<file path="src/rtl/timer_pkg.sv">
// Field limits and widths of the countdown timer, shared by the count datapath,
// control FSM and display decoder.
package timer_pkg;

  localparam int unsigned MS_MAX  = 999;
  localparam int unsigned SEC_MAX = 59;
  localparam int unsigned MIN_MAX = 59;
  localparam int unsigned HR_MAX  = 23;

  localparam int unsigned MS_W  = 10;
  localparam int unsigned SEC_W = 6;
  localparam int unsigned MIN_W = 6;
  localparam int unsigned HR_W  = 5;

endpackage

</file>
<file path="src/rtl/timer_field_counter.sv">
// One wrapping time field (0..MAX) with inc/dec enables and same-cycle
// carry/borrow flags for chaining by the control FSM.
module timer_field_counter #(
  parameter int unsigned MAX = 59,
  parameter int unsigned W   = 6
) (
  input  logic         i_clk,
  input  logic         i_rst,
  input  logic         i_clear,
  input  logic         i_en_inc,
  input  logic         i_en_dec,
  output logic [W-1:0] o_val,
  output logic         o_carryup,
  output logic         o_borrowdown
);

  logic [W-1:0] val_q;
  logic         at_max;
  logic         at_zero;
  logic         out_of_range;

  assign at_max       = (val_q == W'(MAX));
  assign at_zero      = (val_q == '0);
  assign out_of_range = (val_q > W'(MAX));

  // Out-of-range values (only reachable by forcing) fall back to 0 on any step.
  always_ff @(posedge i_clk) begin
    if (i_rst) begin
      val_q <= '0;
    end else if (i_clear) begin
      val_q <= '0;
    end else if (i_en_inc) begin
      val_q <= (at_max || out_of_range) ? '0 : val_q + W'(1);
    end else if (i_en_dec) begin
      if (at_zero)           val_q <= W'(MAX);
      else if (out_of_range) val_q <= '0;
      else                   val_q <= val_q - W'(1);
    end
  end

  assign o_val        = val_q;
  assign o_carryup    = i_en_inc & ~i_clear & ~i_rst & at_max;
  assign o_borrowdown = i_en_dec & ~i_clear & ~i_rst & at_zero;

endmodule

</file>
<file path="src/rtl/timer_counter.sv">
// Countdown timer count datapath: ms/sec/min/hr fields, strobe gating and
// the prescaler that paces the ms field.
module timer_counter
  import timer_pkg::*;
#(
  parameter int unsigned CLK_FREQ_HZ = 50_000_000,
  parameter int unsigned TICK_HZ     = 1000
) (
  input  logic             i_clk,
  input  logic             i_rst,
  input  logic             i_clear,
  input  logic             i_ms_up,
  input  logic             i_ms_down,
  input  logic             i_sec_up,
  input  logic             i_sec_down,
  input  logic             i_min_up,
  input  logic             i_min_down,
  input  logic             i_hr_up,
  input  logic             i_hr_down,
  output logic [MS_W-1:0]  o_ms,
  output logic [SEC_W-1:0] o_sec,
  output logic [MIN_W-1:0] o_min,
  output logic [HR_W-1:0]  o_hr,
  output logic             o_ms_borrowdown,
  output logic             o_sec_borrowdown,
  output logic             o_min_borrowdown,
  output logic             o_hr_borrowdown,
  output logic             o_ms_carryup,
  output logic             o_sec_carryup,
  output logic             o_min_carryup,
  output logic             o_hr_carryup,
  output logic             o_tick
);

  localparam int unsigned DIV = CLK_FREQ_HZ / TICK_HZ;
  localparam int unsigned PW  = $clog2(DIV);

  logic [PW-1:0] presc_q;
  logic          presc_wrap;

  assign presc_wrap = (presc_q == PW'(DIV - 1));

  // Free-running prescaler; neither clear nor strobes disturb its phase.
  always_ff @(posedge i_clk) begin
    if (i_rst)           presc_q <= '0;
    else if (presc_wrap) presc_q <= '0;
    else                 presc_q <= presc_q + PW'(1);
  end

  assign o_tick = presc_wrap;

  logic ms_inc, ms_dec, sec_inc, sec_dec, min_inc, min_dec, hr_inc, hr_dec;

  // Opposing strobes cancel; the ms field only moves on tick cycles.
  assign ms_inc  = i_ms_up    & ~i_ms_down  & o_tick;
  assign ms_dec  = i_ms_down  & ~i_ms_up    & o_tick;
  assign sec_inc = i_sec_up   & ~i_sec_down;
  assign sec_dec = i_sec_down & ~i_sec_up;
  assign min_inc = i_min_up   & ~i_min_down;
  assign min_dec = i_min_down & ~i_min_up;
  assign hr_inc  = i_hr_up    & ~i_hr_down;
  assign hr_dec  = i_hr_down  & ~i_hr_up;

  timer_field_counter #(.MAX(MS_MAX), .W(MS_W)) u_ms (
    .i_clk        (i_clk),
    .i_rst        (i_rst),
    .i_clear      (i_clear),
    .i_en_inc     (ms_inc),
    .i_en_dec     (ms_dec),
    .o_val        (o_ms),
    .o_carryup    (o_ms_carryup),
    .o_borrowdown (o_ms_borrowdown)
  );

  timer_field_counter #(.MAX(SEC_MAX), .W(SEC_W)) u_sec (
    .i_clk        (i_clk),
    .i_rst        (i_rst),
    .i_clear      (i_clear),
    .i_en_inc     (sec_inc),
    .i_en_dec     (sec_dec),
    .o_val        (o_sec),
    .o_carryup    (o_sec_carryup),
    .o_borrowdown (o_sec_borrowdown)
  );

  timer_field_counter #(.MAX(MIN_MAX), .W(MIN_W)) u_min (
    .i_clk        (i_clk),
    .i_rst        (i_rst),
    .i_clear      (i_clear),
    .i_en_inc     (min_inc),
    .i_en_dec     (min_dec),
    .o_val        (o_min),
    .o_carryup    (o_min_carryup),
    .o_borrowdown (o_min_borrowdown)
  );

  timer_field_counter #(.MAX(HR_MAX), .W(HR_W)) u_hr (
    .i_clk        (i_clk),
    .i_rst        (i_rst),
    .i_clear      (i_clear),
    .i_en_inc     (hr_inc),
    .i_en_dec     (hr_dec),
    .o_val        (o_hr),
    .o_carryup    (o_hr_carryup),
    .o_borrowdown (o_hr_borrowdown)
  );

endmodule
</file>
<file path="config.mk">
export PLATFORM = asap7
export DESIGN_NAME = timer_counter
export DESIGN_NICKNAME = d
export VERILOG_FILES = /design/src/rtl/timer_pkg.sv /design/src/rtl/timer_field_counter.sv /design/src/rtl/timer_counter.sv
export SDC_FILE = /design/constraint.sdc
export NUM_CORES = 1
export LEC_CHECK = 0
export ABC_AREA = 1
export BUFFER_PORTS_ARGS = -buffer_cell BUFx2_ASAP7_75t_R
export CORE_MARGIN = 1
export CORE_UTILIZATION = 54
export CORNER = BC
export DETAILED_ROUTE_END_ITERATION = 10
export GPL_TIMING_DRIVEN = 0
export MAX_ROUTING_LAYER = M5
export PLACE_DENSITY = 0.79
export SKIP_LAST_GASP = 1
export SYNTH_ARGS = -nofsm -noshare
export SYNTH_HDL_FRONTEND = slang
export SYNTH_SLANG_ARGS = --single-unit
</file>
<file path="constraint.sdc">
# times in ps, capacitances in fF
create_clock -name i_clk -period 170 [get_ports i_clk]
set_input_delay 34 -clock i_clk [delete_from_list [all_inputs] [get_ports i_clk]]
set_output_delay 34 -clock i_clk [all_outputs]
set_load 2 [all_outputs]
</file>
## Word-level counts from Yosys, hierarchy flattened

Cells that the tools add are included.
Widths: inputs -> output; s select.

- ROM bits: 0
- Input port bits: 11
- Bits in registers: 43
- Memory bits (writable): 0
- Bits in latches: 0
- Memories kept: 0

- Shift-type cells: 0
- Multipliers: 0
- Bitwise logic cells: 44
- Reduce and logical (&&, ||, !) cells: 14
- Equal/unequal tests: 5
- Mux-type cells: 20
- Divide/modulo/power cells: 0
- Add/sub/neg operators: 9
- Magnitude comparators: 4

Operators by type and width:

| kind | count |
|---|---|
| $mux 6 | 10 |
| $mux 10 | 5 |
| $and 1x1->1 | 34 |
| $mux 5 | 5 |
| $add 16x1->16 const B | 1 |
| $eq 16x16->1 const B | 1 |
| $add 6x1->6 const B | 2 |
| $eq 6x6->1 const B | 2 |
| $gt 6x6->1 const B | 2 |
| $logic_not 6->1 | 2 |
| $sub 6x1->6 const B | 2 |
| $add 10x1->10 const B | 1 |
| $eq 10x10->1 const B | 1 |
| $gt 10x10->1 const B | 1 |
| $logic_not 10->1 | 1 |
| $not 1->1 | 10 |
| $sub 10x1->10 const B | 1 |
| $reduce_bool 2->1 | 4 |
| $add 5x1->5 const B | 1 |
| $eq 5x5->1 const B | 1 |
| $gt 5x5->1 const B | 1 |
| $logic_not 5->1 | 1 |
| $sub 5x1->5 const B | 1 |
| $logic_or 1x1->1 | 4 |
| $reduce_or 2->1 | 2 |

## Longest topological paths before layout

Gate-level depths: netlist of run 1.

- Depth in word-level cells: 6
- Mapped depth: 9

## Hierarchy

Synthesis of run 1 repeated with hierarchy kept, for this count alone.

- Cells, all modules: 477
- Area, all modules: 57.270 sq um

By module, submodules not included:

| module | cells each | times used | area each (sq um) |
|---|---|---|---|
| timer_field_counter (u_min ...) | 74 | 2 | 8.792 |
| timer_counter | 144 | 1 | 16.548 |
| timer_field_counter (u_ms) | 127 | 1 | 15.601 |
| timer_field_counter (u_hr) | 58 | 1 | 7.538 |

## Worst setup path after synthesis of run 1

OpenSTA, ideal clock, no wires.

- Path type: register to output
- Start point: register u_ms.val_q[0], in the netlist u_ms.o_val[0]
- End point: output port o_ms_borrowdown
- Data arrival time: 149.9 ps
- Required time: 136.0 ps
- Setup slack: -13.9 ps
- Stages on the path, launching flop included: 7
- Cells stage by stage: DFFHQNx1 > NAND2x2 > NOR2x2 > NAND2x2 > NOR2x2 > AND2x2 > AND4x1

- Cells in the longest elaborated chain, start to end: 2

RTL lines:

| what | line | text |
|---|---|---|
| start, declared | timer_field_counter.sv:17 | `logic [W-1:0] val_q;` |
| start signal, assigned | timer_field_counter.sv:33 | `val_q <= (at_max \|\| out_of_range) ? '0 : val_q + W'(1);` |
| start signal, assigned | timer_field_counter.sv:35 | `if (at_zero) val_q <= W'(MAX);` |
| start signal, assigned | timer_field_counter.sv:37 | `else val_q <= val_q - W'(1);` |
| $logic_not 10->1 | timer_field_counter.sv:23 | `assign at_zero = (val_q == '0);` |
| $and 1x1->1 | timer_field_counter.sv:43 | `assign o_borrowdown = i_en_dec & ~i_clear & ~i_rst & at_zero;` |
| end, declared | timer_counter.sv:24 | `output logic o_ms_borrowdown,` |

Every way passes these cells.

## Final worst setup path of run 1

- Start point: register u_ms.val_q[3], in the netlist u_ms.o_val[3]
- End point: output port o_ms_borrowdown

The elaborated chain is that of the path after synthesis.

==> results of run 1 <==
==> registers in the layout, indices dropped and copies added (netlist names) <==
register and flops:
presc_q 16, u_ms.o_val 10, u_min.o_val 6, u_sec.o_val 6, u_hr.o_val 5
==> layout by cell type, fill, tap and decap left out, drive strengths merged, types with 4 or more instances in the layout <==
cell type	n
AND2	26
BUF	172
DFFHQN	43
NOR2	77
AND4	4
NAND2	63
NOR3	6
OR3	6
AO21	30
NAND3	10
OAI21	27
INV	72
OA21	18
AOI21	31
XOR2	11
AND3	28
==> worst min-delay path, delay by kind of cell <==
kind / cells / cell delay (ps)
AO/OA/AOI/OAI: 1 / 7
AND/OR/NAND/NOR: 1 / 13
buffers and inverters: 1 / 12
==> cell type report <==
type	count	area [um2]	area share, %
buffer	12	1.47	1.94
clock buffer	8	1.11	1.46
inverter	72	4.13	5.43
multi-input combinational	352	40.0	52.6
sequential	43	12.8	16.8
tap	72	2.10	2.76
timing repair buffer	152	14.4	19.0
==> per-layer routing <==
layer | up-vias | global-route usage (%)
M7 | - | -
M6 | 0 | -
M4 | 41 | 1.90
M3 | 238 | 23.4
M5 | 0 | 1.85
M1 | 1861 | -
M2 | 2511 | 20.9
==> power breakdown <==
group          leakage [nW]  switching, mW  internal (mW)
Combinational          51.7          0.122          0.127
Clock                 0.946          0.135          0.166
Sequential             7.77        0.00952          0.393
==> cell families (layout without fill, tap and decap cells) <==
group,Yosys count,after routing,synth area share (%)
AOI/OAI and AO/OA,113,113,22.6
and+or+nand+nor,228,228,41.8
DFF,43,43,22.9
xor gates and xnor gates,11,11,3.23
buffers and inverters,86,244,9.42
==> through the flow <==
stage / TNS [ps] / util, % / total power, mW / setup WS [ps] / area [um2]
after CTS: -701 / 73.6 / 0.925 / -60.6 / 71.4
after global placement: -414 / 62.2 / 0.591 / -25.0 / 60.4
final: -701 / 78.3 / 0.953 / -59.2 / 76.0
after global routing: -968 / 78.3 / 0.976 / -66.0 / 76.0
after detailed placement: -484 / 62.2 / 0.592 / -25.7 / 60.4
after floorplan: -25.5 / - / 0.562 / -4.99 / 55.0
==> worst max path at each step <==
stage	startpoint	to	depth (start not counted)
detailed placement	u_ms.o_val[0]	o_ms_borrowdown	7
global placement	u_ms.o_val[0]	o_ms_borrowdown	7
floorplan	u_ms.o_val[0]	u_ms.o_val[6]	8
CTS	u_ms.o_val[5]	o_ms_borrowdown	8
finish	u_ms.o_val[3]	o_ms_borrowdown	8
global route	u_ms.o_val[3]	o_ms_borrowdown	8
==> what timing repair did <==
action | in CTS | in global routing
setup buffers | 75 | 35
pin swaps | 46 | 35
endpoints found under the setup margin | 42 | 61
resized for setup | 78 | 69
endpoints found under the hold margin | 0 | 0
cloned | 2 | 0
==> results_dict.tcl, run 1 <==
set metrics [dict create \
    outcome "finished with violations" \
    failed_checks "setup timing" \
    synthFlopType "DFFHQNx1" \
    cp_top_family "simple AND/OR/NAND/NOR gates" \
    cts_sinks 43 \
    wl_m2_um 466 \
    final_nets 649 \
    grt_pass1_vias 4371 \
    fillerInstances 414 \
    start_util_pct 56.3 \
    crit_required_ps 136 \
    synthArstFlopShare_pct 0 \
    yosysMostFrequentCell "NOR2x1" \
    wl_m3_um 706 \
    fmax_ghz 4.36 \
    fp.dieW_um 12.1 \
    detail-route-antenna-nets 0 \
    row_count 36 \
    ys_top_cells_by_count "66 x NOR2x1, 54 x NAND2x1, 51 x INVx1, 43 x DFFHQNx1, 31 x AOI21x1" \
    synth-seq-area-share_pct 22.9 \
    path_clk_slew_ps 30 \
    cts_tree "done" \
    hold_violations 0 \
    dr.max_layer_used "M5" \
    clockBufferDepth 2 \
    slew_violations 0 \
    fin_ws_ps -59.2 \
    areaGrowthSynthToFinish_pct 39.1 \
    portBuffers 46 \
    r2r_cells 9 \
    final_cells 711 \
    finClkSkew_ps 3.88 \
    r2r_slack_ps -21 \
    hold_buffers 0 \
    worstHoldStart "i_hr_down" \
    drtIter0Drc 29 \
    dieArea_um2 145 \
    wl_m4_um 93 \
    ys_warn_count 1 \
    p_leak_nw 60.5 \
    critPathMaxFanout 6 \
    wire_per_inst_um 1.82 \
    slew_headroom_pct 84.1 \
    clkLatencyLatePin_ps 43 \
    dpl.cell_count 599 \
    rsz0062_at_grt "yes" \
    grt_overflow 0 \
    yosys.area.top_type "DFFHQNx1" \
    pin_count 47 \
    first_pass_iters 4 \
    worstSetupPathType "reg2out" \
    grt_first_pass_wirelength_um 1980 \
    r2r-start "u_ms.o_val[0]" \
    cts_inserted_buffers 5 \
    critical_path.cell_chain "BUFx6f, NAND2x2, NOR2x2, NAND2x2, NOR2x2, AND2x4, AND4x1, BUFx3" \
    setup-violations-final 47 \
    h-tree-depth 2 \
    min_to "u_hr.o_val[3]" \
    hpwl_um 789 \
    power_density_nw_per_um2 12500 \
    synth_top_area_share_pct 22.9 \
    track_usage_pct 13.1 \
    synth_nets 492 \
    slowest_delay_ps 43 \
    drc 0 \
    cts_root_buffer "BUFx2" \
    holdPathStages 3 \
    synth.distinct_cells 34 \
    cp-start-kind "register" \
    timing.hold.ws_ps 10.5 \
    hold_path_class "in2reg" \
    slowest_stage "DFFHQNx1" \
    finalCriticalPeriod_ps 229 \
    r2r_end "u_ms.o_val[6]" \
    fp.dieH_um 12.1 \
    syn-cell-area_um2 54.6 \
    core_area_um2 97.1 \
    via_count 4651 \
    arrival_ps 195 \
    synthCells 481 \
    routed_wl_um 1290 \
    end_kind "primary output" \
    ys_ff_latch 43 \
    drive_gt1_share_pct 54.6 \
    period_share_pct 135 \
    tightest_slew_ps 50.9 \
    avgSynthCellArea_um2 0.114 \
    cap_violations 0 \
    antenna_cells 0 \
    ir_drop_uv 5650 \
    routabilityCongestion 0.584 \
    synth_area_leaders "DFFHQNx1 23%, NOR2x1 11%, NAND2x1 8.6%" \
    grt_max_degree 14 \
    vias_per_cell 6.54 \
    critPathBufInv 2 \
]
Power figures use the tool's default switching activity.
==> run 2: changes to the inputs <==
--- a/config.mk
+++ b/config.mk
@@ -10,6 +10,7 @@
 export CORE_MARGIN = 1
 export CORE_UTILIZATION = 54
 export CORNER = BC
+export CTS_CLUSTER_SIZE = 20
 export DETAILED_ROUTE_END_ITERATION = 10
 export GPL_TIMING_DRIVEN = 0
 export MAX_ROUTING_LAYER = M5
@@ -17,4 +18,6 @@
 export SKIP_LAST_GASP = 1
 export SYNTH_ARGS = -nofsm -noshare
 export SYNTH_HDL_FRONTEND = slang
+export SYNTH_HIERARCHICAL = 1
+export SYNTH_MINIMUM_KEEP_SIZE = 0
 export SYNTH_SLANG_ARGS = --single-unit
==> results_dict.tcl, run 2 <==
set metrics [dict create \
    outcome "finished with violations" \
    failed_checks "setup timing" \
    portBuffers 46 \
    largest_register_ffs 16 \
    via_count 4154 \
    hpwl_um 748 \
    swShare_pct 33.1 \
    r2r_end "u_ms/o_val[5]" \
    synth.distinct_cells 34 \
    drc 0 \
    seqPwrFrac_pct 47.5 \
    core_area_um2 102 \
    hold_violations 0 \
    critPathBufInv 2 \
    detail-route-antenna-nets 0 \
    fp.dieW_um 12.3 \
    cts_root_buffer "BUFx2" \
    cp_top_family "simple AND/OR/NAND/NOR gates" \
    start_util_pct 55.9 \
    end_kind "primary output" \
    pin_count 47 \
    rsz0062_at_grt "yes" \
    worstSetupPathType "reg2out" \
    cp-start-kind "register" \
    clockBufferDepth 2 \
    r2r_slack_ps -39 \
    setup-violations-final 28 \
    p_switching_mw 0.284 \
    comb_power_share_pct 30.7 \
    grt_first_pass_wirelength_um 1770 \
    critPathMaxFanout 3 \
    vias_per_cell 6.03 \
    hold_path_class "in2reg" \
    cts_sinks 43 \
    routabilityCongestion 0.574 \
    routed_wl_um 1090 \
    slew_violations 0 \
    crit_required_ps 136 \
    first_pass_iters 3 \
    fmax_ghz 4.40 \
    dieArea_um2 151 \
    slowest_stage "DFFHQNx2" \
    hold_buffers 0 \
    drtIter0Drc 45 \
    period_share_pct 134 \
    r2r-start "presc_q[9]" \
    final_nets 625 \
    timing.hold.ws_ps 19.3 \
    intPower_mw 0.575 \
    avgSynthCellArea_um2 0.120 \
    startpoint "presc_q[9]" \
    dp_slack_ps -50.2 \
    layout_common_cells "88 x BUFx3, 54 x AOI21x1, 51 x NAND2x1, 51 x NOR2x1, 42 x INVx1" \
    tightest_slew_ps 57.3 \
    track_usage_pct 11.4 \
    clockPowerShare_pct 21.8 \
    row_count 37 \
    slowest_delay_ps 49 \
    p_total_mw 0.860 \
    antenna_cells 0 \
    finalCriticalPeriod_ps 227 \
    syn-cell-area_um2 57.3 \
    yosys.area.top_type "DFFHQNx1" \
    clkLatencyLatePin_ps 41 \
    p_leak_nw 57.6 \
    ys_top_cells_by_count "56 x NOR2x1, 54 x AOI21x1, 54 x INVx1, 54 x NAND2x1, 43 x DFFHQNx1" \
    r2r_cells 12 \
    h-tree-depth 2 \
    synthFlopType "DFFHQNx1" \
    synthCells 477 \
    fp.dieH_um 12.3 \
    regMostFlops "presc_q" \
    drive_gt1_share_pct 50.1 \
    grt_max_degree 14 \
    synth_nets 488 \
    synth_top_area_share_pct 21.9 \
    grt_overflow 0 \
    slew_headroom_pct 82.1 \
    synth_area_leaders "DFFHQNx1 22%, AOI21x1 11%, NOR2x1 8.6%" \
    yosysMostFrequentCell "NOR2x1" \
    areaGrowthSynthToFinish_pct 28.4 \
    setup_tns_ps -713 \
    fillerInstances 486 \
    ys_ff_latch 43 \
    arrival_ps 193 \
    cts_tree "done" \
    critical_path.cell_chain "INVx2, NAND2x2, NOR2x1, NAND2x1, NOR2x2, AND2x4, AND4x1, BUFx3" \
    ys_warn_count 36 \
    power_density_nw_per_um2 11700 \
    synth-seq-area-share_pct 21.9 \
    fin_ws_ps -57.0 \
    ir_drop_uv 5700 \
    cap_violations 0 \
    finClkSkew_ps 3.49 \
    endpoint "o_ms_borrowdown" \
    cts_inserted_buffers 5 \
    wire_per_inst_um 1.57 \
    grt_pass1_vias 4122 \
    path_depth 8 \
    synthArstFlopShare_pct 0 \
    layout_commonest_cell "BUFx3" \
    path_clk_slew_ps 31 \
]
run 2: repair_timing:
item,in CTS,in global routing
hold endpoints to repair,0,0
gates resized for setup,56,39
pin swaps,23,10
endpoints found under the setup margin,39,42
cloned,2,0
setup buffers,61,26
run 2: worst min path at each step:
stage / slack (ps) / end / startpoint / cells after the start
after global routing: 20 / u_sec/o_val[0] / i_rst / 3
after floorplan: 44 / u_min/o_val[0] / i_rst / 2
final: 19 / u_sec/o_val[0] / i_rst / 3
after detailed placement: 50 / presc_q[0] / presc_q[0] / 2
after global placement: 50 / presc_q[0] / presc_q[0] / 2
after CTS: 18 / u_min/o_val[0] / i_rst / 3
run 2: metrics by stage:
step	std cells	util (%)	instance area (um2)
2_1_floorplan	477	-	57.6
3_3_place_gp	597	61.6	63.1
3_5_place_dp	597	61.6	63.1
4_1_cts	668	68.9	70.6
5_1_grt	689	71.7	73.5
6_report	689	71.7	73.5
run 2: layout make-up:
type	instances	area [um2]	share of cell area [%]
buffer	20	2.62	3.57
clock buffer	6	0.437	0.595
clock inverter	2	0.146	0.198
inverter	77	4.27	5.81
multi-input combinational	336	38.9	52.9
sequential	43	12.8	17.4
tap	74	2.16	2.94
timing repair buffer	131	12.2	16.6
run 2: logic make-up after synthesis:
family / synth area share [%]
buf+inv: 11.5
flops: 21.9
compound gates: 21.2
simple gates: 36.3
xor+xnor: 9.11
run 2: metal layers:
layer / vias to the layer above / GRT usage (%) / wire (um)
M1: 1758 / - / -
M2: 2218 / 18.9 / 416
M3: 152 / 19.4 / 581
M4: 26 / 1.86 / 66
M5: 0 / 1.73 / 21
M6: 0 / - / 0
M7: - / - / 0
run 2: worst min-delay path: stages:
cell,delay (ps)
BUFx2,15
NOR2x1,12
AND3x1,14
run 2: power groups by stage:
stage               Clock (mW)  Sequential, mW  Combinational, mW
floorplan                    0           0.425              0.180
global placement             0           0.426              0.208
detailed placement           0           0.426              0.210
CTS                      0.191           0.408              0.246
global route             0.200           0.409              0.275
finish                   0.188           0.408              0.264
